**config.mk**
```make
export PLATFORM = ihp-sg13g2
export DESIGN_NAME = kbd_line_ctrl_flat
export DESIGN_NICKNAME = d
export VERILOG_FILES = /design/src/rtl/kbd_line_ctrl_if.sv /design/src/rtl/kbd_line_ctrl.sv /design/src/flat_wrapper.sv
export SDC_FILE = /design/constraint.sdc
export NUM_CORES = 1
export LEC_CHECK = 0
export ABC_AREA = 0
export BUFFER_PORTS_ARGS = -buffer_cell sg13g2_buf_2
export CORE_MARGIN = 20
export CORE_UTILIZATION = 40
export DETAILED_ROUTE_END_ITERATION = 10
export HOLD_SLACK_MARGIN = 0.06
export SYNTH_ARGS = -nofsm -noshare
export SYNTH_HDL_FRONTEND = slang
export SYNTH_SLANG_ARGS = --single-unit
export TNS_END_PERCENT = 50
```
**constraint.sdc**
```tcl
create_clock -name clk -period 2.55 [get_ports clk]
set_input_delay 0.3825 -clock clk [delete_from_list [all_inputs] [get_ports clk]]
set_output_delay 0.3825 -clock clk [all_outputs]
set_load 0.01 [all_outputs]
```
**src/rtl/kbd_line_ctrl_if.sv**
```systemverilog
// Bundle between the keyboard decoder, the line controller and the CPU MMIO port.
// Carries the decoder data_ready/read handshake and the committed-line handshake.
// The slave modport is the line controller's view; master is the driving side.
interface kbd_line_ctrl_if #(
    parameter int VAL_W = 16
);
    logic             kbd_ready;
    logic [7:0]       kbd_code;
    logic             kbd_released;
    logic             kbd_err;
    logic             kbd_read;
    logic [VAL_W-1:0] line_val;
    logic             line_valid;
    logic             line_ack;

    modport master (
        output kbd_ready, kbd_code, kbd_released, kbd_err, line_ack,
        input  kbd_read, line_val, line_valid
    );

    modport slave (
        input  kbd_ready, kbd_code, kbd_released, kbd_err, line_ack,
        output kbd_read, line_val, line_valid
    );
endinterface

```
**src/rtl/kbd_line_ctrl.sv**
```systemverilog
// kbd_line_ctrl: drains ASCII codes from the PS/2 decoder, edits a decimal digit
// line (digits, BACKSPACE, ENTER), converts it to binary on ENTER and holds the
// value for the CPU until acknowledged. Accepted characters are echoed with a
// one-cycle strobe for the display.
// Optional feature macro: KBD_ERR_CNT_EN adds a saturating err_cnt output that
// counts codes received with the decoder error flag set.
module kbd_line_ctrl #(
    parameter int MAX_DIGITS = 4,
    parameter int VAL_W      = 16
) (
    input  logic                  clk,
    input  logic                  rst,
    kbd_line_ctrl_if.slave        bus,
    output logic [2:0]            digit_cnt,
    output logic [7:0]            echo_char,
    output logic                  echo_stb,
    output logic                  busy
`ifdef KBD_ERR_CNT_EN
    ,
    output logic [7:0]            err_cnt
`endif
);

    localparam int         IDX_W   = (MAX_DIGITS > 1) ? $clog2(MAX_DIGITS) : 1;
    localparam logic [2:0] CNT_MAX = 3'(MAX_DIGITS);
    localparam logic [7:0] CH_BS   = 8'h08;
    localparam logic [7:0] CH_CR   = 8'h0D;

    typedef enum logic [2:0] {
        S_IDLE,
        S_READ,
        S_PROC,
        S_CONV,
        S_HOLD
    } state_t;

    state_t           state_reg;
    logic [7:0]       code_reg;
    logic             released_reg;
    logic             err_reg;
    logic [3:0]       digit_reg [MAX_DIGITS];
    logic [2:0]       digit_cnt_reg;
    logic [2:0]       idx_reg;
    logic [VAL_W-1:0] acc_reg;
    logic [VAL_W-1:0] line_val_reg;
    logic             line_valid_reg;
    logic             kbd_read_reg;
    logic [7:0]       echo_char_reg;
    logic             echo_stb_reg;
    logic             busy_reg;

    logic             is_digit;
    logic             key_ok;
    logic             push_en;
    logic             pop_en;
    logic             enter_en;
    logic             conv_last;
    logic [3:0]       conv_digit;
    logic [VAL_W-1:0] acc_next;
    logic [MAX_DIGITS-1:0] slot_wr;

    // Decode the latched key and the conversion step
    always_comb begin
        is_digit   = (code_reg >= 8'h30) && (code_reg <= 8'h39);
        key_ok     = (state_reg == S_PROC) && !released_reg && !err_reg;
        push_en    = key_ok && is_digit && (digit_cnt_reg < CNT_MAX);
        pop_en     = key_ok && (code_reg == CH_BS) && (digit_cnt_reg != 3'd0);
        enter_en   = key_ok && (code_reg == CH_CR) && (digit_cnt_reg != 3'd0);
        conv_digit = digit_reg[idx_reg[IDX_W-1:0]];
        acc_next   = acc_reg * VAL_W'(10) + VAL_W'(conv_digit);
        conv_last  = (idx_reg == (digit_cnt_reg - 3'd1));
    end

    // One write enable per buffer slot: a push lands at the current fill level
    generate
        for (genvar gi = 0; gi < MAX_DIGITS; gi++) begin : g_slot_wr
            assign slot_wr[gi] = push_en && (digit_cnt_reg[IDX_W-1:0] == IDX_W'(gi));
        end
    endgenerate

    // Digit buffer storage; popping only moves the fill level
    always_ff @(posedge clk) begin
        if (rst) begin
            for (int i = 0; i < MAX_DIGITS; i++) begin
                digit_reg[i] <= 4'd0;
            end
        end else begin
            for (int i = 0; i < MAX_DIGITS; i++) begin
                if (slot_wr[i]) begin
                    digit_reg[i] <= code_reg[3:0];
                end
            end
        end
    end

    // Main sequencer: read handshake, line editing, conversion and CPU hold
    always_ff @(posedge clk) begin
        if (rst) begin
            state_reg      <= S_IDLE;
            code_reg       <= 8'd0;
            released_reg   <= 1'b0;
            err_reg        <= 1'b0;
            digit_cnt_reg  <= 3'd0;
            idx_reg        <= 3'd0;
            acc_reg        <= '0;
            line_val_reg   <= '0;
            line_valid_reg <= 1'b0;
            kbd_read_reg   <= 1'b0;
            echo_char_reg  <= 8'd0;
            echo_stb_reg   <= 1'b0;
            busy_reg       <= 1'b0;
        end else begin
            echo_stb_reg <= 1'b0;
            case (state_reg)
                S_IDLE: begin
                    if (bus.kbd_ready && !line_valid_reg) begin
                        code_reg     <= bus.kbd_code;
                        released_reg <= bus.kbd_released;
                        err_reg      <= bus.kbd_err;
                        kbd_read_reg <= 1'b1;
                        busy_reg     <= 1'b1;
                        state_reg    <= S_READ;
                    end
                end
                S_READ: begin
                    kbd_read_reg <= 1'b0;
                    state_reg    <= S_PROC;
                end
                S_PROC: begin
                    if (push_en || pop_en) begin
                        echo_char_reg <= code_reg;
                        echo_stb_reg  <= 1'b1;
                        digit_cnt_reg <= push_en ? digit_cnt_reg + 3'd1 : digit_cnt_reg - 3'd1;
                        busy_reg      <= 1'b0;
                        state_reg     <= S_IDLE;
                    end else if (enter_en) begin
                        echo_char_reg <= code_reg;
                        echo_stb_reg  <= 1'b1;
                        acc_reg       <= '0;
                        idx_reg       <= 3'd0;
                        state_reg     <= S_CONV;
                    end else begin
                        busy_reg  <= 1'b0;
                        state_reg <= S_IDLE;
                    end
                end
                S_CONV: begin
                    // The last digit's result goes straight to line_val to save a cycle
                    acc_reg <= acc_next;
                    if (conv_last) begin
                        line_val_reg   <= acc_next;
                        line_valid_reg <= 1'b1;
                        digit_cnt_reg  <= 3'd0;
                        state_reg      <= S_HOLD;
                    end else begin
                        idx_reg <= idx_reg + 3'd1;
                    end
                end
                S_HOLD: begin
                    if (bus.line_ack) begin
                        line_valid_reg <= 1'b0;
                        busy_reg       <= 1'b0;
                        state_reg      <= S_IDLE;
                    end
                end
                default: begin
                    busy_reg  <= 1'b0;
                    state_reg <= S_IDLE;
                end
            endcase
        end
    end

`ifdef KBD_ERR_CNT_EN
    logic [7:0] err_cnt_reg;

    // Saturating count of codes that arrived with the decoder error flag
    always_ff @(posedge clk) begin
        if (rst) begin
            err_cnt_reg <= 8'd0;
        end else if ((state_reg == S_PROC) && err_reg && (err_cnt_reg != 8'hFF)) begin
            err_cnt_reg <= err_cnt_reg + 8'd1;
        end
    end

    assign err_cnt = err_cnt_reg;
`endif

    assign bus.kbd_read   = kbd_read_reg;
    assign bus.line_val   = line_val_reg;
    assign bus.line_valid = line_valid_reg;
    assign digit_cnt      = digit_cnt_reg;
    assign echo_char      = echo_char_reg;
    assign echo_stb       = echo_stb_reg;
    assign busy           = busy_reg;

endmodule

```
**src/flat_wrapper.sv**
```systemverilog
// flat-port wrapper written by rule: the top's interface ports become plain ports
module kbd_line_ctrl_flat 
#(
    parameter int MAX_DIGITS = 4,
    parameter int VAL_W      = 16
)
  (clk, rst, digit_cnt, echo_char, echo_stb, busy, bus_kbd_ready, bus_kbd_code, bus_kbd_released, bus_kbd_err, bus_line_ack, bus_kbd_read, bus_line_val, bus_line_valid);
  kbd_line_ctrl_if #(.VAL_W(VAL_W)) bus_i ();
  input  logic clk;
  input  logic rst;
  output logic [2:0] digit_cnt;
  output logic [7:0] echo_char;
  output logic echo_stb;
  output logic busy;
  input wire logic [$bits(bus_i.kbd_ready)-1:0] bus_kbd_ready;
  input wire logic [$bits(bus_i.kbd_code)-1:0] bus_kbd_code;
  input wire logic [$bits(bus_i.kbd_released)-1:0] bus_kbd_released;
  input wire logic [$bits(bus_i.kbd_err)-1:0] bus_kbd_err;
  input wire logic [$bits(bus_i.line_ack)-1:0] bus_line_ack;
  output wire logic [$bits(bus_i.kbd_read)-1:0] bus_kbd_read;
  output wire logic [$bits(bus_i.line_val)-1:0] bus_line_val;
  output wire logic [$bits(bus_i.line_valid)-1:0] bus_line_valid;
  assign bus_i.kbd_ready = bus_kbd_ready;
  assign bus_i.kbd_code = bus_kbd_code;
  assign bus_i.kbd_released = bus_kbd_released;
  assign bus_i.kbd_err = bus_kbd_err;
  assign bus_i.line_ack = bus_line_ack;
  assign bus_kbd_read = bus_i.kbd_read;
  assign bus_line_val = bus_i.line_val;
  assign bus_line_valid = bus_i.line_valid;
  kbd_line_ctrl #(.MAX_DIGITS(MAX_DIGITS), .VAL_W(VAL_W)) u_core (.clk(clk), .rst(rst), .bus(bus_i), .digit_cnt(digit_cnt), .echo_char(echo_char), .echo_stb(echo_stb), .busy(busy));
endmodule
```
**ihp-sg13g2_excerpts/config.mk**
```make
# From ihp-sg13g2/config.mk (excerpt)
# The design's config.mk overrides what is set with ?=.
export DONT_USE_CELLS += \
sg13g2_lgcp_1 \
sg13g2_sighold \
sg13g2_slgcp_1 \
sg13g2_dfrbp_2
export IO_PLACER_V ?= Metal2
export IO_PLACER_H ?= Metal3
export MIN_ROUTING_LAYER    ?= Metal2
export MAX_ROUTING_LAYER    ?= Metal5
```
**ihp-sg13g2_excerpts/tech.lef**
```lef
# From ihp-sg13g2/lef/sg13g2_tech.lef (excerpt)
LAYER Metal2
  TYPE ROUTING ;
  DIRECTION VERTICAL ;
  PITCH 0.48 ;
  WIDTH 0.20 ;
END Metal2
LAYER Metal3
  TYPE ROUTING ;
  DIRECTION HORIZONTAL ;
  PITCH 0.42 ;
  WIDTH 0.20 ;
END Metal3
LAYER Metal4
  TYPE ROUTING ;
  DIRECTION VERTICAL ;
  PITCH 0.48 ;
  WIDTH 0.20 ;
END Metal4
LAYER Metal5
  TYPE ROUTING ;
  DIRECTION HORIZONTAL ;
  PITCH 0.42 ;
  WIDTH 0.20 ;
END Metal5
# From ihp-sg13g2/lef/sg13g2_stdcell.lef (excerpt)
SITE CoreSite
  CLASS CORE ;
  SIZE 0.48 BY 3.78 ;
END CoreSite
```
**ihp-sg13g2_excerpts/setRC.tcl**
```tcl
# From ihp-sg13g2/setRC.tcl (excerpt)
# Resistance in kohm and capacitance in pF, per um of wire. Final timing uses extracted values instead.
set_layer_rc -layer Metal2 -resistance 2.53519E-03 -capacitance 1.69121E-04
set_layer_rc -layer Metal3 -resistance 1.54329E-03 -capacitance 1.82832E-04
set_layer_rc -layer Metal4 -resistance 6.31424E-04 -capacitance 1.66454E-04
set_layer_rc -layer Metal5 -resistance 6.84051E-04 -capacitance 8.57431E-05
set_wire_rc -signal -resistance 2.07259E-03 -capacitance 1.73072E-04
set_wire_rc -clock -resistance 2.48603E-03 -capacitance 1.44812E-04
```
**ihp-sg13g2_excerpts/cells.lib**
```liberty
/* Parts of the Liberty data used for synthesis and timing (excerpt, values as in the source). It
   holds, for a selection of cell families, the type with the most total area after synthesis of run
   1. Some cells of the worst setup path after layout of run 1 are included. Some of that path's
   arcs have their delay table, with only the index points near the path's slews and loads. Of an
   arc's conditions, only those that set its delay on the path are kept. Other cells, attributes and
   tables are omitted. */
/* ihp-sg13g2/lib/sg13g2_stdcell_typ_1p20V_25C.lib */
library (sg13g2_stdcell_typ_1p20V_25C) {
  delay_model : table_lookup;
  capacitive_load_unit (1,pf);
  leakage_power_unit : "1pW";
  time_unit : "1ns";
  voltage_unit : "1V";
  input_threshold_pct_fall : 50;
  input_threshold_pct_rise : 50;
  nom_temperature : 25;
  nom_voltage : 1.2;
  output_threshold_pct_fall : 50;
  output_threshold_pct_rise : 50;
  slew_lower_threshold_pct_fall : 20;
  slew_lower_threshold_pct_rise : 20;
  slew_upper_threshold_pct_fall : 80;
  slew_upper_threshold_pct_rise : 80;
  operating_conditions (sg13g2_stdcell_typ_1p20V_25C) {
    process : 1;
    temperature : 25;
    voltage : 1.2;
  }
  lu_table_template (TIMING_DELAY_7x7ds1) {
    variable_1 : input_net_transition;
    variable_2 : total_output_net_capacitance;
  }
  cell (sg13g2_a21oi_1) {
    area : 9.072;
    cell_leakage_power : 114.477;
    pin (Y) {
      direction : "output";
      function : "!((A1*A2)+B1)";
    }
    pin (A1) {
      direction : "input";
      capacitance : 0.00301392;
      rise_capacitance : 0.00298592;
      fall_capacitance : 0.00304192;
    }
    pin (A2) {
      direction : "input";
      capacitance : 0.00304949;
      rise_capacitance : 0.00309582;
      fall_capacitance : 0.00300316;
    }
    pin (B1) {
      direction : "input";
      capacitance : 0.00287829;
      rise_capacitance : 0.0029488;
      fall_capacitance : 0.00280779;
    }
  }
  cell (sg13g2_a221oi_1) {
    area : 14.5152;
    pin (Y) {
      direction : "output";
      function : "!((A1*A2)+(B1*B2)+C1)";
      timing () {
        related_pin : "A2";
        timing_sense : negative_unate;
        timing_type : combinational;
        when : "(A1 * B1 * !B2 * !C1)";
        cell_rise (TIMING_DELAY_7x7ds1) {
          index_1 ("0.0966, 0.174");
          index_2 ("0.001, 0.0234, 0.039");
          values ( \
            "0.148888, 0.349803, 0.48724", \
            "0.16945, 0.373222, 0.510878" \
          );
        }
      }
    }
    pin (A1) {
      direction : "input";
      capacitance : 0.00296655;
      rise_capacitance : 0.00294125;
      fall_capacitance : 0.00299185;
    }
    pin (A2) {
      direction : "input";
      capacitance : 0.00300247;
      rise_capacitance : 0.00305076;
      fall_capacitance : 0.00295419;
    }
    pin (B1) {
      direction : "input";
      capacitance : 0.00292453;
      rise_capacitance : 0.00291621;
      fall_capacitance : 0.00293285;
    }
    pin (B2) {
      direction : "input";
      capacitance : 0.00302059;
      rise_capacitance : 0.00308525;
      fall_capacitance : 0.00295594;
    }
    pin (C1) {
      direction : "input";
      capacitance : 0.0028559;
      rise_capacitance : 0.00293337;
      fall_capacitance : 0.00277843;
    }
  }
  cell (sg13g2_dfrbpq_1) {
    area : 48.9888;
    cell_leakage_power : 510.516;
    pin (Q) {
      direction : "output";
      function : "IQ";
      timing () {
        related_pin : "CLK";
        timing_sense : non_unate;
        timing_type : rising_edge;
        cell_rise (TIMING_DELAY_7x7ds1) {
          index_1 ("0.0186, 0.0966");
          index_2 ("0.0234, 0.039");
          values ( \
            "0.221556, 0.264872", \
            "0.259702, 0.303134" \
          );
        }
      }
    }
    pin (CLK) {
      direction : "input";
      capacitance : 0.00276968;
      rise_capacitance : 0.00296935;
      fall_capacitance : 0.00253673;
    }
    pin (D) {
      direction : "input";
      capacitance : 0.00141962;
      rise_capacitance : 0.00140953;
      fall_capacitance : 0.00142972;
    }
    pin (RESET_B) {
      direction : "input";
      capacitance : 0.00508666;
      rise_capacitance : 0.00509659;
      fall_capacitance : 0.00507838;
    }
    ff (IQ,IQN) {
      clear : "RESET_B'";
      clocked_on : "CLK";
      next_state : "D";
    }
  }
  cell (sg13g2_nand2_1) {
    area : 7.2576;
    cell_leakage_power : 81.2456;
    pin (Y) {
      direction : "output";
      function : "!(A*B)";
    }
    pin (A) {
      direction : "input";
      capacitance : 0.00288593;
      rise_capacitance : 0.00292764;
      fall_capacitance : 0.00284422;
    }
    pin (B) {
      direction : "input";
      capacitance : 0.00297812;
      rise_capacitance : 0.00309603;
      fall_capacitance : 0.0028602;
    }
  }
  cell (sg13g2_nand3_1) {
    area : 9.072;
    pin (Y) {
      direction : "output";
      function : "!(A*B*C)";
      timing () {
        related_pin : "A";
        timing_sense : negative_unate;
        timing_type : combinational;
        cell_fall (TIMING_DELAY_7x7ds1) {
          index_1 ("0.0186, 0.0966, 0.174");
          index_2 ("0.001, 0.0234");
          values ( \
            "0.0439296, 0.180243", \
            "0.0694206, 0.217081", \
            "0.0856332, 0.252329" \
          );
        }
      }
    }
    pin (A) {
      direction : "input";
      capacitance : 0.00287977;
      rise_capacitance : 0.00291574;
      fall_capacitance : 0.0028438;
    }
    pin (B) {
      direction : "input";
      capacitance : 0.00300949;
      rise_capacitance : 0.00311491;
      fall_capacitance : 0.00290407;
    }
    pin (C) {
      direction : "input";
      capacitance : 0.00297917;
      rise_capacitance : 0.00310025;
      fall_capacitance : 0.00285809;
    }
  }
  cell (sg13g2_nor2_1) {
    area : 7.2576;
    cell_leakage_power : 82.9235;
    pin (Y) {
      direction : "output";
      function : "!(A+B)";
    }
    pin (A) {
      direction : "input";
      capacitance : 0.00304068;
      rise_capacitance : 0.00301218;
      fall_capacitance : 0.00306918;
    }
    pin (B) {
      direction : "input";
      capacitance : 0.00291906;
      rise_capacitance : 0.00299277;
      fall_capacitance : 0.00284534;
    }
  }
  cell (sg13g2_nor3_1) {
    area : 9.072;
    pin (Y) {
      direction : "output";
      function : "!(A+B+C)";
      timing () {
        related_pin : "A";
        timing_sense : negative_unate;
        timing_type : combinational;
        cell_rise (TIMING_DELAY_7x7ds1) {
          index_1 ("0.0186, 0.0966, 0.174");
          index_2 ("0.0234, 0.039");
          values ( \
            "0.275602, 0.412142", \
            "0.302984, 0.439952", \
            "0.324683, 0.461865" \
          );
        }
      }
    }
    pin (A) {
      direction : "input";
      capacitance : 0.00301098;
      rise_capacitance : 0.00297013;
      fall_capacitance : 0.00305182;
    }
    pin (B) {
      direction : "input";
      capacitance : 0.00302226;
      rise_capacitance : 0.00301265;
      fall_capacitance : 0.00303188;
    }
    pin (C) {
      direction : "input";
      capacitance : 0.00289876;
      rise_capacitance : 0.00297618;
      fall_capacitance : 0.00282134;
    }
  }
  cell (sg13g2_o21ai_1) {
    area : 9.072;
    cell_leakage_power : 126.64;
    pin (Y) {
      direction : "output";
      function : "!((A1+A2)*B1)";
    }
    pin (A1) {
      direction : "input";
      capacitance : 0.00337155;
      rise_capacitance : 0.00346418;
      fall_capacitance : 0.00327892;
    }
    pin (A2) {
      direction : "input";
      capacitance : 0.0033406;
      rise_capacitance : 0.00352754;
      fall_capacitance : 0.00315366;
    }
    pin (B1) {
      direction : "input";
      capacitance : 0.00320963;
      rise_capacitance : 0.00329962;
      fall_capacitance : 0.00311964;
    }
  }
  cell (sg13g2_or3_1) {
    area : 12.7008;
    pin (X) {
      direction : "output";
      function : "(A+B+C)";
      timing () {
        related_pin : "C";
        timing_sense : positive_unate;
        timing_type : combinational;
        cell_rise (TIMING_DELAY_7x7ds1) {
          index_1 ("0.3294, 0.6408");
          index_2 ("0.001, 0.0234");
          values ( \
            "0.147481, 0.219189", \
            "0.191863, 0.271665" \
          );
        }
      }
    }
    pin (A) {
      direction : "input";
      capacitance : 0.00259423;
      rise_capacitance : 0.00260481;
      fall_capacitance : 0.00258366;
    }
    pin (B) {
      direction : "input";
      capacitance : 0.00252763;
      rise_capacitance : 0.00256438;
      fall_capacitance : 0.00249088;
    }
    pin (C) {
      direction : "input";
      capacitance : 0.00240308;
      rise_capacitance : 0.00249939;
      fall_capacitance : 0.00230678;
    }
  }
}
```
## Word level (Yosys, flattened, before mapping)

Memory sizes are Yosys's and may differ from the RTL's. A register that Yosys moved wholly into a read port is not among the register bits.
Cells that the tools add are included.

- Bits in registers: 63
- Bits in writable memories: 16
- Bits of input ports: 14
- Output and inout bits: 31
- Logic and storage cells: 132
- Memories kept: 1

- Add/subtract/negate cells: 4
- Multiply operators: 1
- Magnitude comparators: 3
- Eq/ne operators: 18
- Mux-type cells: 49
- Bitwise operators: 6
- Reductions and logical operators: 37

Memories:

| name | depth | width | rd ports | clocked after memory_dff | write ports | line | text |
|---|---|---|---|---|---|---|---|
| u_core.digit_reg | 4 | 4 | 1 | 1 | 4 | kbd_line_ctrl.sv:41 | `logic [3:0] digit_reg [MAX_DIGITS];` |

Operators by type and width:

| operator | count |
|---|---|
| $mux 16 | 2 |
| $pmux 16 s2 | 1 |
| $mux 3 | 10 |
| $mux 1 | 21 |
| $add 16x4->16 | 1 |
| $eq 8x4->1 const B | 2 |
| $mul 16x3->15 const B | 1 |
| $mux 4 | 4 |
| $mux 8 | 2 |
| $pmux 3 s5 | 1 |
| $logic_and 1x1->1 | 14 |
| $pmux 3 s2 | 2 |
| $reduce_and 3->1 | 4 |
| $ge 8x6->1 const B | 1 |
| $le 8x6->1 const B | 1 |
| $ne 2x2->1 const B | 4 |
| $reduce_and 2->1 | 4 |
| $reduce_and 4->1 | 2 |
| $reduce_bool 2->1 | 4 |
| $add 3x1->3 const B | 2 |
| $eq 3x2->1 const B | 2 |
| $mux 2 | 3 |
| $ne 2x1->1 const B | 3 |
| $eq 2x2->1 const B | 2 |
| other kinds (17) | 25 |

## Longest topological paths before layout

Gate-level depths: netlist of run 1.

- Word-level depth: 10
- Depth in mapped cells: 13
- Mapped depth without buffers: 9

## Least setup slack after synthesis of run 1

OpenSTA, ideal clock, no wires.

- Path kind: register -> register
- From: register u_core.acc_reg[3]
- To: register u_core.acc_reg[14]
- Setup time: 120 ps
- Data arrival time: 1596 ps
- Data required time: 2430 ps
- Path slack: 834 ps
- Cell stages (with the launch flop): 12
- Buffers on the path: 2
- Clock period less this slack: 1716 ps
- Cell sequence: dfrbpq_1 -> buf_16 -> nor2b_2 -> nand3_1 -> and3_1 -> a221oi_1 -> nand3b_1 -> and4_1 -> buf_4 -> nand4_1 -> a221oi_1 -> nand2b_1

- Cells in the longest elaborated chain, start to end: 3

RTL lines:

| element | line | text |
|---|---|---|
| from (decl) | kbd_line_ctrl.sv:44 | `logic [VAL_W-1:0] acc_reg;` |
| from (signal assigned) | kbd_line_ctrl.sv:149 | `acc_reg <= acc_next;` |
| $mul 16x3->15 | kbd_line_ctrl.sv:70 | `acc_next = acc_reg * VAL_W'(10) + VAL_W'(conv_digit);` |
| $add 16x4->16 | kbd_line_ctrl.sv:70 |  |
| $pmux 16 s2 | kbd_line_ctrl.sv:114 | `case (state_reg)` |

No other way between the ends.
A chain may end at the register's enable or synchronous reset.

## Final worst setup path of run 1

- From: register u_core.acc_reg[7]
- To: register u_core.acc_reg[14]

The elaborated chain is that of the path after synthesis.

## Cells and area after synthesis of run 1, for the excerpt's cell types

Cells by type:

| cell type | count | area of all instances (sq um) |
|---|---|---|
| dfrbpq_1 | 80 | 3919.1 |
| nand2_1 | 79 | 573.4 |
| a21oi_1 | 61 | 553.4 |
| nor2_1 | 59 | 428.2 |
| o21ai_1 | 44 | 399.2 |
| nand3_1 | 37 | 335.7 |
| nor3_1 | 29 | 263.1 |
| a221oi_1 | 14 | 203.2 |
| or3_1 | 8 | 101.6 |
| other types (33) | 300 | 3626.4 |
| all cells | 711 | 10403.2 |

## Slew, load and delay along the final worst setup path of run 1

Extracted parasitics: loads include the wires, and delays are computed at the effective capacitance, not at the whole load.

- Path kind: register -> register
- Launch clock arrival: 0.2933 ns

Arcs:

| cell type | timing arc | transitions | wire delay to the input (ns) | input slew (ns) | fanout | load (pF) | arc delay (ns) | arrival at the output (ns) |
|---|---|---|---|---|---|---|---|---|
| dfrbpq_1 | CLK->Q | rise->rise | 0.0000 | 0.0276 | 7 | 0.0341 | 0.2555 | 0.5488 |
| buf_1 | A->X | rise->rise | 0.0006 | 0.1437 | 8 | 0.0389 | 0.2054 | 0.7548 |
| buf_1 | A->X | rise->rise | 0.0004 | 0.1638 | 5 | 0.0219 | 0.1635 | 0.9187 |
| or3_1 | A->X | rise->rise | 0.0001 | 0.0978 | 1 | 0.0039 | 0.1146 | 1.0334 |
| a21oi_1 | A2->Y | rise->fall | 0.0000 | 0.0309 | 1 | 0.0036 | 0.0593 | 1.0927 |
| nor3_1 | A->Y | fall->rise | 0.0000 | 0.0463 | 5 | 0.0245 | 0.2945 | 1.3873 |
| or3_1 | C->X | rise->rise | 0.0005 | 0.3302 | 1 | 0.0035 | 0.1555 | 1.5432 |
| nand3_1 | A->Y | rise->fall | 0.0000 | 0.0364 | 2 | 0.0080 | 0.0928 | 1.6360 |
| nor2_1 | B->Y | fall->rise | 0.0001 | 0.0886 | 3 | 0.0146 | 0.1430 | 1.7791 |
| nand4_1 | D->Y | rise->fall | 0.0002 | 0.1413 | 2 | 0.0075 | 0.1724 | 1.9517 |
| a221oi_1 | A2->Y | fall->rise | 0.0000 | 0.1454 | 1 | 0.0043 | 0.1920 | 2.1437 |
| nand2b_1 | A_N->Y | rise->rise | 0.0000 | 0.1256 | 1 | 0.0060 | 0.1080 | 2.2517 |

- Data arrival time: 2.2518 ns
- Data required time: 2.7240 ns
- Path slack: 0.4722 ns

==> flow_summary.json, run 1 <==
{
  "r2r_start": "u_core.acc_reg[7]",
  "powerDensity_mw_per_mm2": 268,
  "finalInstanceArea_mm2": 0.0117,
  "cts_setup_buffers": 0,
  "rsz0062_at_grt": "no",
  "yosys-top-cells-area": "dfrbpq_1 38%, nand2_1 5.5%, a21oi_1 5.3%",
  "worstPathMaxFanout": 8,
  "die_area_mm2": 0.0405,
  "crit_chain": "buf_1 > buf_1 > or3_1 > a21oi_1 > nor3_1 > or3_1 > nand3_1 > nor2_1 > nand4_1 > a221oi_1 > nand2b_1",
  "antenna_found_initial": 0,
  "drv_fanout": 1,
  "crit_type": "reg2reg",
  "grt_max_degree": 17,
  "detail-route-antenna-nets": 0,
  "hold_depth": 2,
  "status": "finished, violations left",
  "regToRegEndpoint": "u_core.acc_reg[14]",
  "drive_above_1_share": 0.0847,
  "synthCells": 711,
  "grt-ovfl-total": 0,
  "drv_slew": 0,
  "slew_headroom": 0.858,
  "crit_required_ns": 2.72,
  "final_cell_mix": "80 x dfrbpq_1, 80 x tiehi, 79 x nand2_1",
  "core-area_mm2": 0.0249,
  "cts.path.max_buffers": 2,
  "fillers": 1535,
  "io_buffers": 44,
  "first_global_vias": 5101,
  "io_pins": 45,
  "dpl_cell_area_mm2": 0.0109,
  "final_util": 0.469,
  "grt_pass1_wl_um": 31000,
  "yosys.area.top_type_share": 0.377,
  "cts_resized": 0,
  "cts_buffers": 17,
  "die_h_um": 201,
  "crit_slowest_cell": "nor3_1",
  "syn_area_mm2": 0.0104,
  "finalSetupViolCount": 0,
  "yosysWarnings": 1,
  "skew_ns": 0.00749,
  "die_x_um": 201,
  "dr.pass1.iters": 4,
  "dr.first_iter.drc_count": 236,
  "leakage_nw": 874,
  "ys_types": 42,
  "period_minus_slack_ns": 2.08,
  "violations": "fanout limit",
  "crit_arrival_ns": 2.25,
  "path_clk_slew_ns": 0.03,
  "ys.flop_type": "dfrbpq_1",
  "area_delta_synth_final_pct": 12.4,
  "nWellTaps": 0,
  "peakVddDrop_uv": 4500,
  "syn_avg_cell_area_um2": 14.6,
  "drc": 0,
  "cts_root_buffer": "buf_8",
  "ys_ff_latch": 80,
  "track_usage": 0.0656,
  "yosysTopAreaCell": "dfrbpq_1",
  "hold_path.class": "in2reg",
  "clock.fmax_mhz": 481,
  "hold_end": "u_core.code_reg[6]",
  "finalHoldViolations": 0,
  "cp-start-kind": "flop",
  "worst_pin_slew_ns": 0.355,
  "final_nets": 866,
  "clock_sinks": 80,
  "wl_per_cell_um": 22.7,
  "ys_seq_area_frac": 0.377,
  "rows": 41,
  "routed_wl_um": 19300,
  "clock_latency_ns": 0.30,
  "cts_tree": "done",
  "antennaDiodeCount": 0,
  "r2r_slack_ns": 0.47,
  "htree_num_levels": 4,
  "finalSetupTns_ns": 0,
  "place_congestion": 0.518,
  "ff2ff_path_depth": 11,
  "hp-start": "rst",
  "routed-via-count": 5028,
  "hpwlAfterDp_um": 15300,
  "endpoint_kind": "flop",
  "vias_per_cell": 5.92,
  "initial_core_util": 0.417,
  "drv_cap": 0,
  "hold_buffers": 0,
  "finalCritPeriodShare": 0.815,
  "crit_path_max_incr_delay_ns": 0.29
}
[synth_stat cells, types with 2 or more instances]
cell	n
buf_1	30
a22oi_1	16
dfrbpq_1	80
a21oi_1	61
a21o_1	11
a221oi_1	14
nor2b_1	19
mux2_1	17
and4_1	4
buf_2	10
or2_1	10
and2_1	29
buf_8	15
nor2_1	59
xnor2_1	25
o21ai_1	44
nand3b_1	6
nand4_1	10
nor4_1	6
and3_1	9
nor3_1	29
nand3_1	37
nand2b_2	2
or3_1	8
xor2_1	15
nand2b_1	13
nand2_1	79
buf_16	3
mux4_1	3
or4_1	3
buf_4	6
nor2b_2	2
inv_1	27
[stage by stage]
stage / hold WS [ns] / setup slack [ns] / instances / total power, mW
after floorplan: 0.276 / 0.834 / 790 / 1.79
after global placement: 0.264 / 0.539 / 833 / 1.81
after detailed placement: 0.267 / 0.492 / 833 / 1.82
after CTS: 0.229 / 0.472 / 850 / 3.16
after global routing: 0.220 / 0.295 / 850 / 3.22
final: 0.243 / 0.472 / 850 / 3.13
[routing by layer]
layer,vias to the layer above,wire (um),track usage,part of all wire
Metal5,-,0,0,0
Metal4,0,234,0,0.012
Metal3,62,8240,0.105,0.43
Metal2,2267,10800,0.164,0.56
Metal1,2699,-,-,-
[worst max-delay path, delay by kind of cell (launching register included)]
| kind | cells | cell delay [ns] |
|---|---|---|
| buffers and inverters | 2 | 0.37 |
| AO/OA/AOI/OAI | 2 | 0.25 |
| AND/OR/NAND/NOR | 7 | 1.07 |
| flip-flops | 1 | 0.26 |
[how the worst max path moves through the flow]
stage          slack (ns)                       to  cells past startpoint         startpoint
6_report             0.47       u_core.acc_reg[14]                     11  u_core.acc_reg[7]
5_1_grt              0.30       u_core.acc_reg[14]                     11  u_core.acc_reg[7]
4_1_cts              0.47       u_core.acc_reg[14]                     10  u_core.acc_reg[5]
3_5_place_dp         0.49       u_core.acc_reg[14]                     10  u_core.acc_reg[5]
3_3_place_gp         0.54  u_core.bus.line_val[14]                     11  u_core.acc_reg[4]
2_1_floorplan        0.83       u_core.acc_reg[14]                     11  u_core.acc_reg[3]
[cell type report]
type / count / area (um^2) / share of cell area
sequential: 80 / 3920 / 0.335
multi-input combinational: 537 / 5420 / 0.464
tie: 80 / 581 / 0.0497
inverter: 28 / 154 / 0.0132
clock buffer: 17 / 749 / 0.0641
timing repair buffer: 108 / 864 / 0.0739
[where the power goes]
group / switching (mW) / internal, mW
sequential: 0.00919 / 1.72
combinational: 0.0494 / 0.0237
clock: 0.396 / 0.938
[cell families (layout without fill, tap and decap cells)]
family                 after synthesis  count (layout)  share of synthesized area
AND/OR/NAND/NOR                    330             330                      0.282
multiplexers                        20              20                     0.0406
AO/OA/AOI/OAI                      147             147                      0.143
XOR/XNOR                            40              40                     0.0558
buffers and inverters               93             153                      0.101
other                                1              80                   0.000698
flip-flops                          80              80                      0.377
Note: power is estimated with default switching activity, not from simulation.
==> inputs of run 2 (changes only) <==
clock period = 2.1 ns   (was 2.55 ns; I/O delays follow)
==> run 2 against run 1 <==
  * The run still ends with fanout limit unresolved
  * Critical path depth shrank 1
  * Final area grew 1.6%
  * Critical path type unchanged
  * Power grew 22%
==> flow_summary.json, run 2 (same netlist as run 1, synthesis figures left out) <==
{
  "cts_tree": "done",
  "grt_use_metal4": 0.00220,
  "clock.fmax_mhz": 519,
  "hold_path.class": "in2reg",
  "crit_type": "reg2reg",
  "final_nets": 883,
  "final_cell_mix": "80 x tiehi, 79 x nand2_1, 78 x dfrbpq_1",
  "critical-path-top-delay-family": "simple AND/OR/NAND/NOR gates",
  "period_minus_slack_ns": 1.93,
  "skew_ns": 0.0140,
  "status": "finished, violations left",
  "drive_above_1_share": 0.0980,
  "cts_buffers": 17,
  "worst_path_most_repeated_cell": "a221oi_1",
  "powerDensity_mw_per_mm2": 322,
  "rsz0062_at_grt": "no",
  "worstPathMaxFanout": 7,
  "io_pins": 45,
  "die_x_um": 201,
  "violations": "fanout limit",
  "crit_required_ns": 2.28,
  "track_usage": 0.0653,
  "initial_core_util": 0.417,
  "metal4WireLength_um": 544,
  "detail-route-antenna-nets": 0,
  "hold_slack_ns": 0.174,
  "nWellTaps": 0,
  "rows": 41,
  "place_congestion": 0.522,
  "crit_arrival_ns": 2.11,
  "total_power_mw": 3.82,
  "worst_pin_slew_ns": 0.348,
  "grt_max_degree": 17,
  "drv_cap": 0,
  "grt_busiest_layer": "Metal2",
  "setup_slack_ns": 0.172,
  "wl_metal3_um": 8270,
  "cts.path.max_buffers": 2,
  "grtUsagemetal3": 0.100,
  "drv_fanout": 1,
  "cts_root_buffer": "buf_8",
  "cp-start-kind": "flop",
  "path_clk_slew_ns": 0.03,
  "hold_buffers": 0,
  "slew_headroom": 0.861,
  "crit_slowest_cell": "a221oi_1",
  "finalCritPeriodShare": 0.918,
  "grt-ovfl-total": 0,
  "drv_slew": 0,
  "htree_num_levels": 4,
  "hpwlAfterDp_um": 15400,
  "die_area_mm2": 0.0405,
  "routed-via-count": 5061,
  "io_buffers": 44,
  "clock_sinks": 80,
  "dr.pass1.iters": 4,
  "peakVddDrop_uv": 3180,
  "area_delta_synth_final_pct": 14.1,
  "finalHoldViolations": 0,
  "critPathBufInv": 1,
  "first_global_vias": 5167,
  "antennaDiodeCount": 0,
  "clock_latency_ns": 0.30,
  "mostFrequentLayoutCell": "tiehi",
  "pre_cts_ws_ns": 0.113,
  "die_h_um": 201,
  "finalSetupTns_ns": 0,
  "wl_per_cell_um": 22.5,
  "vias_per_cell": 5.84,
  "drc": 0,
  "leakage_nw": 863,
  "wl_metal2_um": 10700,
  "antenna_found_initial": 0,
  "crit_chain": "buf_2 > nor2b_2 > nand3_1 > and3_1 > a221oi_1 > nand3b_1 > and4_1 > nand4_1 > a221oi_1 > nand2b_1",
  "crit_path_max_incr_delay_ns": 0.27,
  "finalSetupViolCount": 0,
  "grt_use_metal2": 0.166,
  "endpoint_kind": "flop",
  "core-area_mm2": 0.0249,
  "routed_wl_um": 19500,
  "dr.first_iter.drc_count": 292,
  "grt_pass1_wl_um": 30700
}
run 2: layout make-up:
cell class,count,area [um^2]
flip-flops and latches,80,3920
multi-input cells,537,5420
fillers,1531,13000
clock buffers,17,749
inverters,28,154
tie cells,80,581
repair buffers,125,1040
run 2: timing repair:
action                     in CTS  in global routing
gates resized for setup         0                  5
hold endpoints to repair        0                  0
setup endpoints to repair       0                  9
setup buffers                   0                  2
run 2: metal layers:
metal	vias up	part of all wire
Metal1	2738	-
Metal2	2243	0.55
Metal5	-	0
Metal3	80	0.42
Metal4	0	0.028
run 2: through the flow:
stage           util  instance area (um^2)  cells
2_1_floorplan      -                 11000    790
3_3_place_gp   0.445                 11100    848
3_5_place_dp   0.445                 11100    848
4_1_cts        0.475                 11800    865
5_1_grt        0.476                 11900    867
6_report       0.476                 11900    867
run 2: final timing paths:
kind,endpoint,depth (start not counted),slack [ns],startpoint
setup / recovery,u_core.acc_reg[14],10,0.17,u_core.acc_reg[3]
hold / removal,u_core.bus.line_valid,2,0.17,bus_line_ack
setup reg to reg,u_core.acc_reg[14],10,0.17,u_core.acc_reg[3]
hold reg to reg,u_core.echo_char[6],1,0.27,u_core.echo_char[6]
run 2: power by group:
| group | internal [mW] | switching, mW |
|---|---|---|
| Clock | 1.14 | 0.495 |
| Combinational | 0.0297 | 0.0618 |
| Sequential | 2.09 | 0.0106 |
| Total | 3.26 | 0.567 |
run 2: worst register-to-register path, stage by stage (launching register included):
cell and delay (ns):
dfrbpq_1 0.24, buf_2 0.13, nor2b_2 0.15, nand3_1 0.12, and3_1 0.11, a221oi_1 0.27, nand3b_1 0.16, and4_1 0.22
nand4_1 0.17, a221oi_1 0.18, nand2b_1 0.09
==> inputs of run 3 (changes only) <==
CTS_BUF_LIST = sg13g2_buf_16   (was not set)
==> run 3 against run 2 <==
  * The run still ends with fanout limit unresolved
  * Utilization increased by 0.073 points
  * Worst hold slack improved by 0.088 ns
  * Final area rose by 0.15%
  * Maximum frequency is 0.18% higher
  * Highest routed layer unchanged
  * Wire length increased by 0.21%
  * First-iteration DRC count grew 4.8%
  * Global-route usage is 0.054 points higher
==> flow_summary.json, run 3 (same netlist as run 1, synthesis figures left out) <==
{
  "first_global_vias": 5146,
  "track_usage": 0.0658,
  "antenna_found_initial": 0,
  "skew_ns": 0.00408,
  "drv_cap": 0,
  "nWellTaps": 0,
  "crit_start": "u_core.acc_reg[3]",
  "area_delta_synth_final_pct": 14.3,
  "rsz0062_at_grt": "no",
  "routed_wl_um": 19500,
  "ff2ff_path_depth": 10,
  "initial_core_util": 0.417,
  "status": "finished, violations left",
  "routed-via-count": 5041,
  "regToRegEndpoint": "u_core.acc_reg[14]",
  "place_congestion": 0.522,
  "crit_path_max_incr_delay_ns": 0.27,
  "drive_above_1_share": 0.0957,
  "cts_buffers": 17,
  "leakage_nw": 862,
  "hpwlAfterDp_um": 15400,
  "antennaDiodeCount": 0,
  "io_buffers": 44,
  "dr.first_iter.drc_count": 306,
  "finalSetupTns_ns": 0,
  "htree_num_levels": 4,
  "period_minus_slack_ns": 1.92,
  "hold_depth": 2,
  "grt_use_metal2": 0.168,
  "io_pins": 45,
  "setup_slack_ns": 0.176,
  "grtUsagemetal3": 0.102,
  "drc": 0,
  "core-area_mm2": 0.0249,
  "r2r_slack_ns": 0.18,
  "final_nets": 883,
  "grt-ovfl-total": 0,
  "die_area_mm2": 0.0405,
  "cts_root_buffer": "buf_16",
  "fillers": 1531,
  "grt_use_metal4": 0.000661,
  "mostFrequentLayoutCell": "tiehi",
  "placed_cells": 848,
  "worst_path_most_repeated_cell": "a221oi_1",
  "powerDensity_mw_per_mm2": 324,
  "hold_end": "u_core.bus.line_valid",
  "r2r_start": "u_core.acc_reg[3]",
  "clock_sinks": 80,
  "dpl_cell_area_mm2": 0.0111,
  "hp-start": "bus_line_ack",
  "endpoint_kind": "flop",
  "crit_type": "reg2reg",
  "clock.fmax_mhz": 520,
  "clock_latency_ns": 0.22,
  "crit_arrival_ns": 2.02,
  "die_h_um": 201,
  "worstPathMaxFanout": 7,
  "final_util": 0.477,
  "finalHoldViolations": 0,
  "cts.path.max_buffers": 2,
  "crit_slowest_cell": "a221oi_1",
  "cts_tree": "done",
  "violations": "fanout limit",
  "pre_cts_ws_ns": 0.113,
  "detail-route-antenna-nets": 0,
  "crit_chain": "buf_2 > nor2b_2 > nand3_1 > and3_1 > a221oi_1 > nand3b_1 > and4_2 > nand4_1 > a221oi_1 > nand2b_1",
  "grt_pass1_wl_um": 30700,
  "worst_pin_slew_ns": 0.339,
  "grt_busiest_layer": "Metal2",
  "rows": 41,
  "path_clk_slew_ns": 0.02,
  "fin_cells": 867,
  "finalCritPeriodShare": 0.916,
  "crit_required_ns": 2.19,
  "finalSetupViolCount": 0,
  "drv_fanout": 1,
  "slew_headroom": 0.865,
  "drv_slew": 0,
  "finalInstanceArea_mm2": 0.0119,
  "grt_max_degree": 17,
  "final_cell_mix": "80 x tiehi, 79 x nand2_1, 78 x dfrbpq_1",
  "cp-start-kind": "flop",
  "dr.pass1.iters": 4,
  "vias_per_cell": 5.81,
  "wl_per_cell_um": 22.5,
  "die_x_um": 201,
  "hold_path.class": "in2reg",
  "peakVddDrop_uv": 5490
}
==> run 3: routing by layer <==
metal,vias to the layer above,routed length (um)
Metal5,-,0
Metal4,0,430
Metal3,72,8260
Metal2,2231,10800
Metal1,2738,-
==> run 3: worst max-delay path: cells and delay by family (launching register included) <==
family | cells | cell delay, ns
and+or+nand+nor | 7 | 1.00
AOI/OAI and AO/OA | 2 | 0.45
buffers and inverters | 1 | 0.13
DFF | 1 | 0.24
==> run 3: worst max path at each step <==
stage | end | slack, ns
floorplan | u_core.acc_reg[14] | 0.38
global placement | u_core.bus.line_val[5] | 0.18
detailed placement | u_core.bus.line_val[5] | 0.11
CTS | u_core.bus.line_val[5] | 0.09
global route | u_core.bus.line_val[14] | 0.002
finish | u_core.acc_reg[14] | 0.18
==> run 3: layout make-up <==
cell class                      count  area [um^2]  area share
Timing Repair Buffer              125         1040      0.0871
Clock buffer                       17          771      0.0649
Multi-Input combinational cell    537         5430       0.456
Sequential cell                    80         3920       0.330
Tie cell                           80          581      0.0488
Inverter                           28          154      0.0130
==> run 3: where the power goes <==
group	switching (mW)	total [mW]	internal (mW)
Sequential	0.0106	2.10	2.09
Combinational	0.0618	0.0916	0.0297
Clock	0.500	1.67	1.17
==> run 3: what timing repair did <==
item / CTS / global route
endpoints found under the hold margin: 0 / 0
setup endpoints to repair: 0 / 8
setup buffers: 0 / 2
gates resized for setup: 0 / 3
hold buffers: 0 / 0
==> run 3: metrics by stage <==
step | hold WS, ns | power [mW]
2_1_floorplan | 0.276 | 2.17
3_3_place_gp | 0.266 | 2.20
3_5_place_dp | 0.266 | 2.21
4_1_cts | 0.236 | 3.87
5_1_grt | 0.246 | 3.95
6_report | 0.262 | 3.86
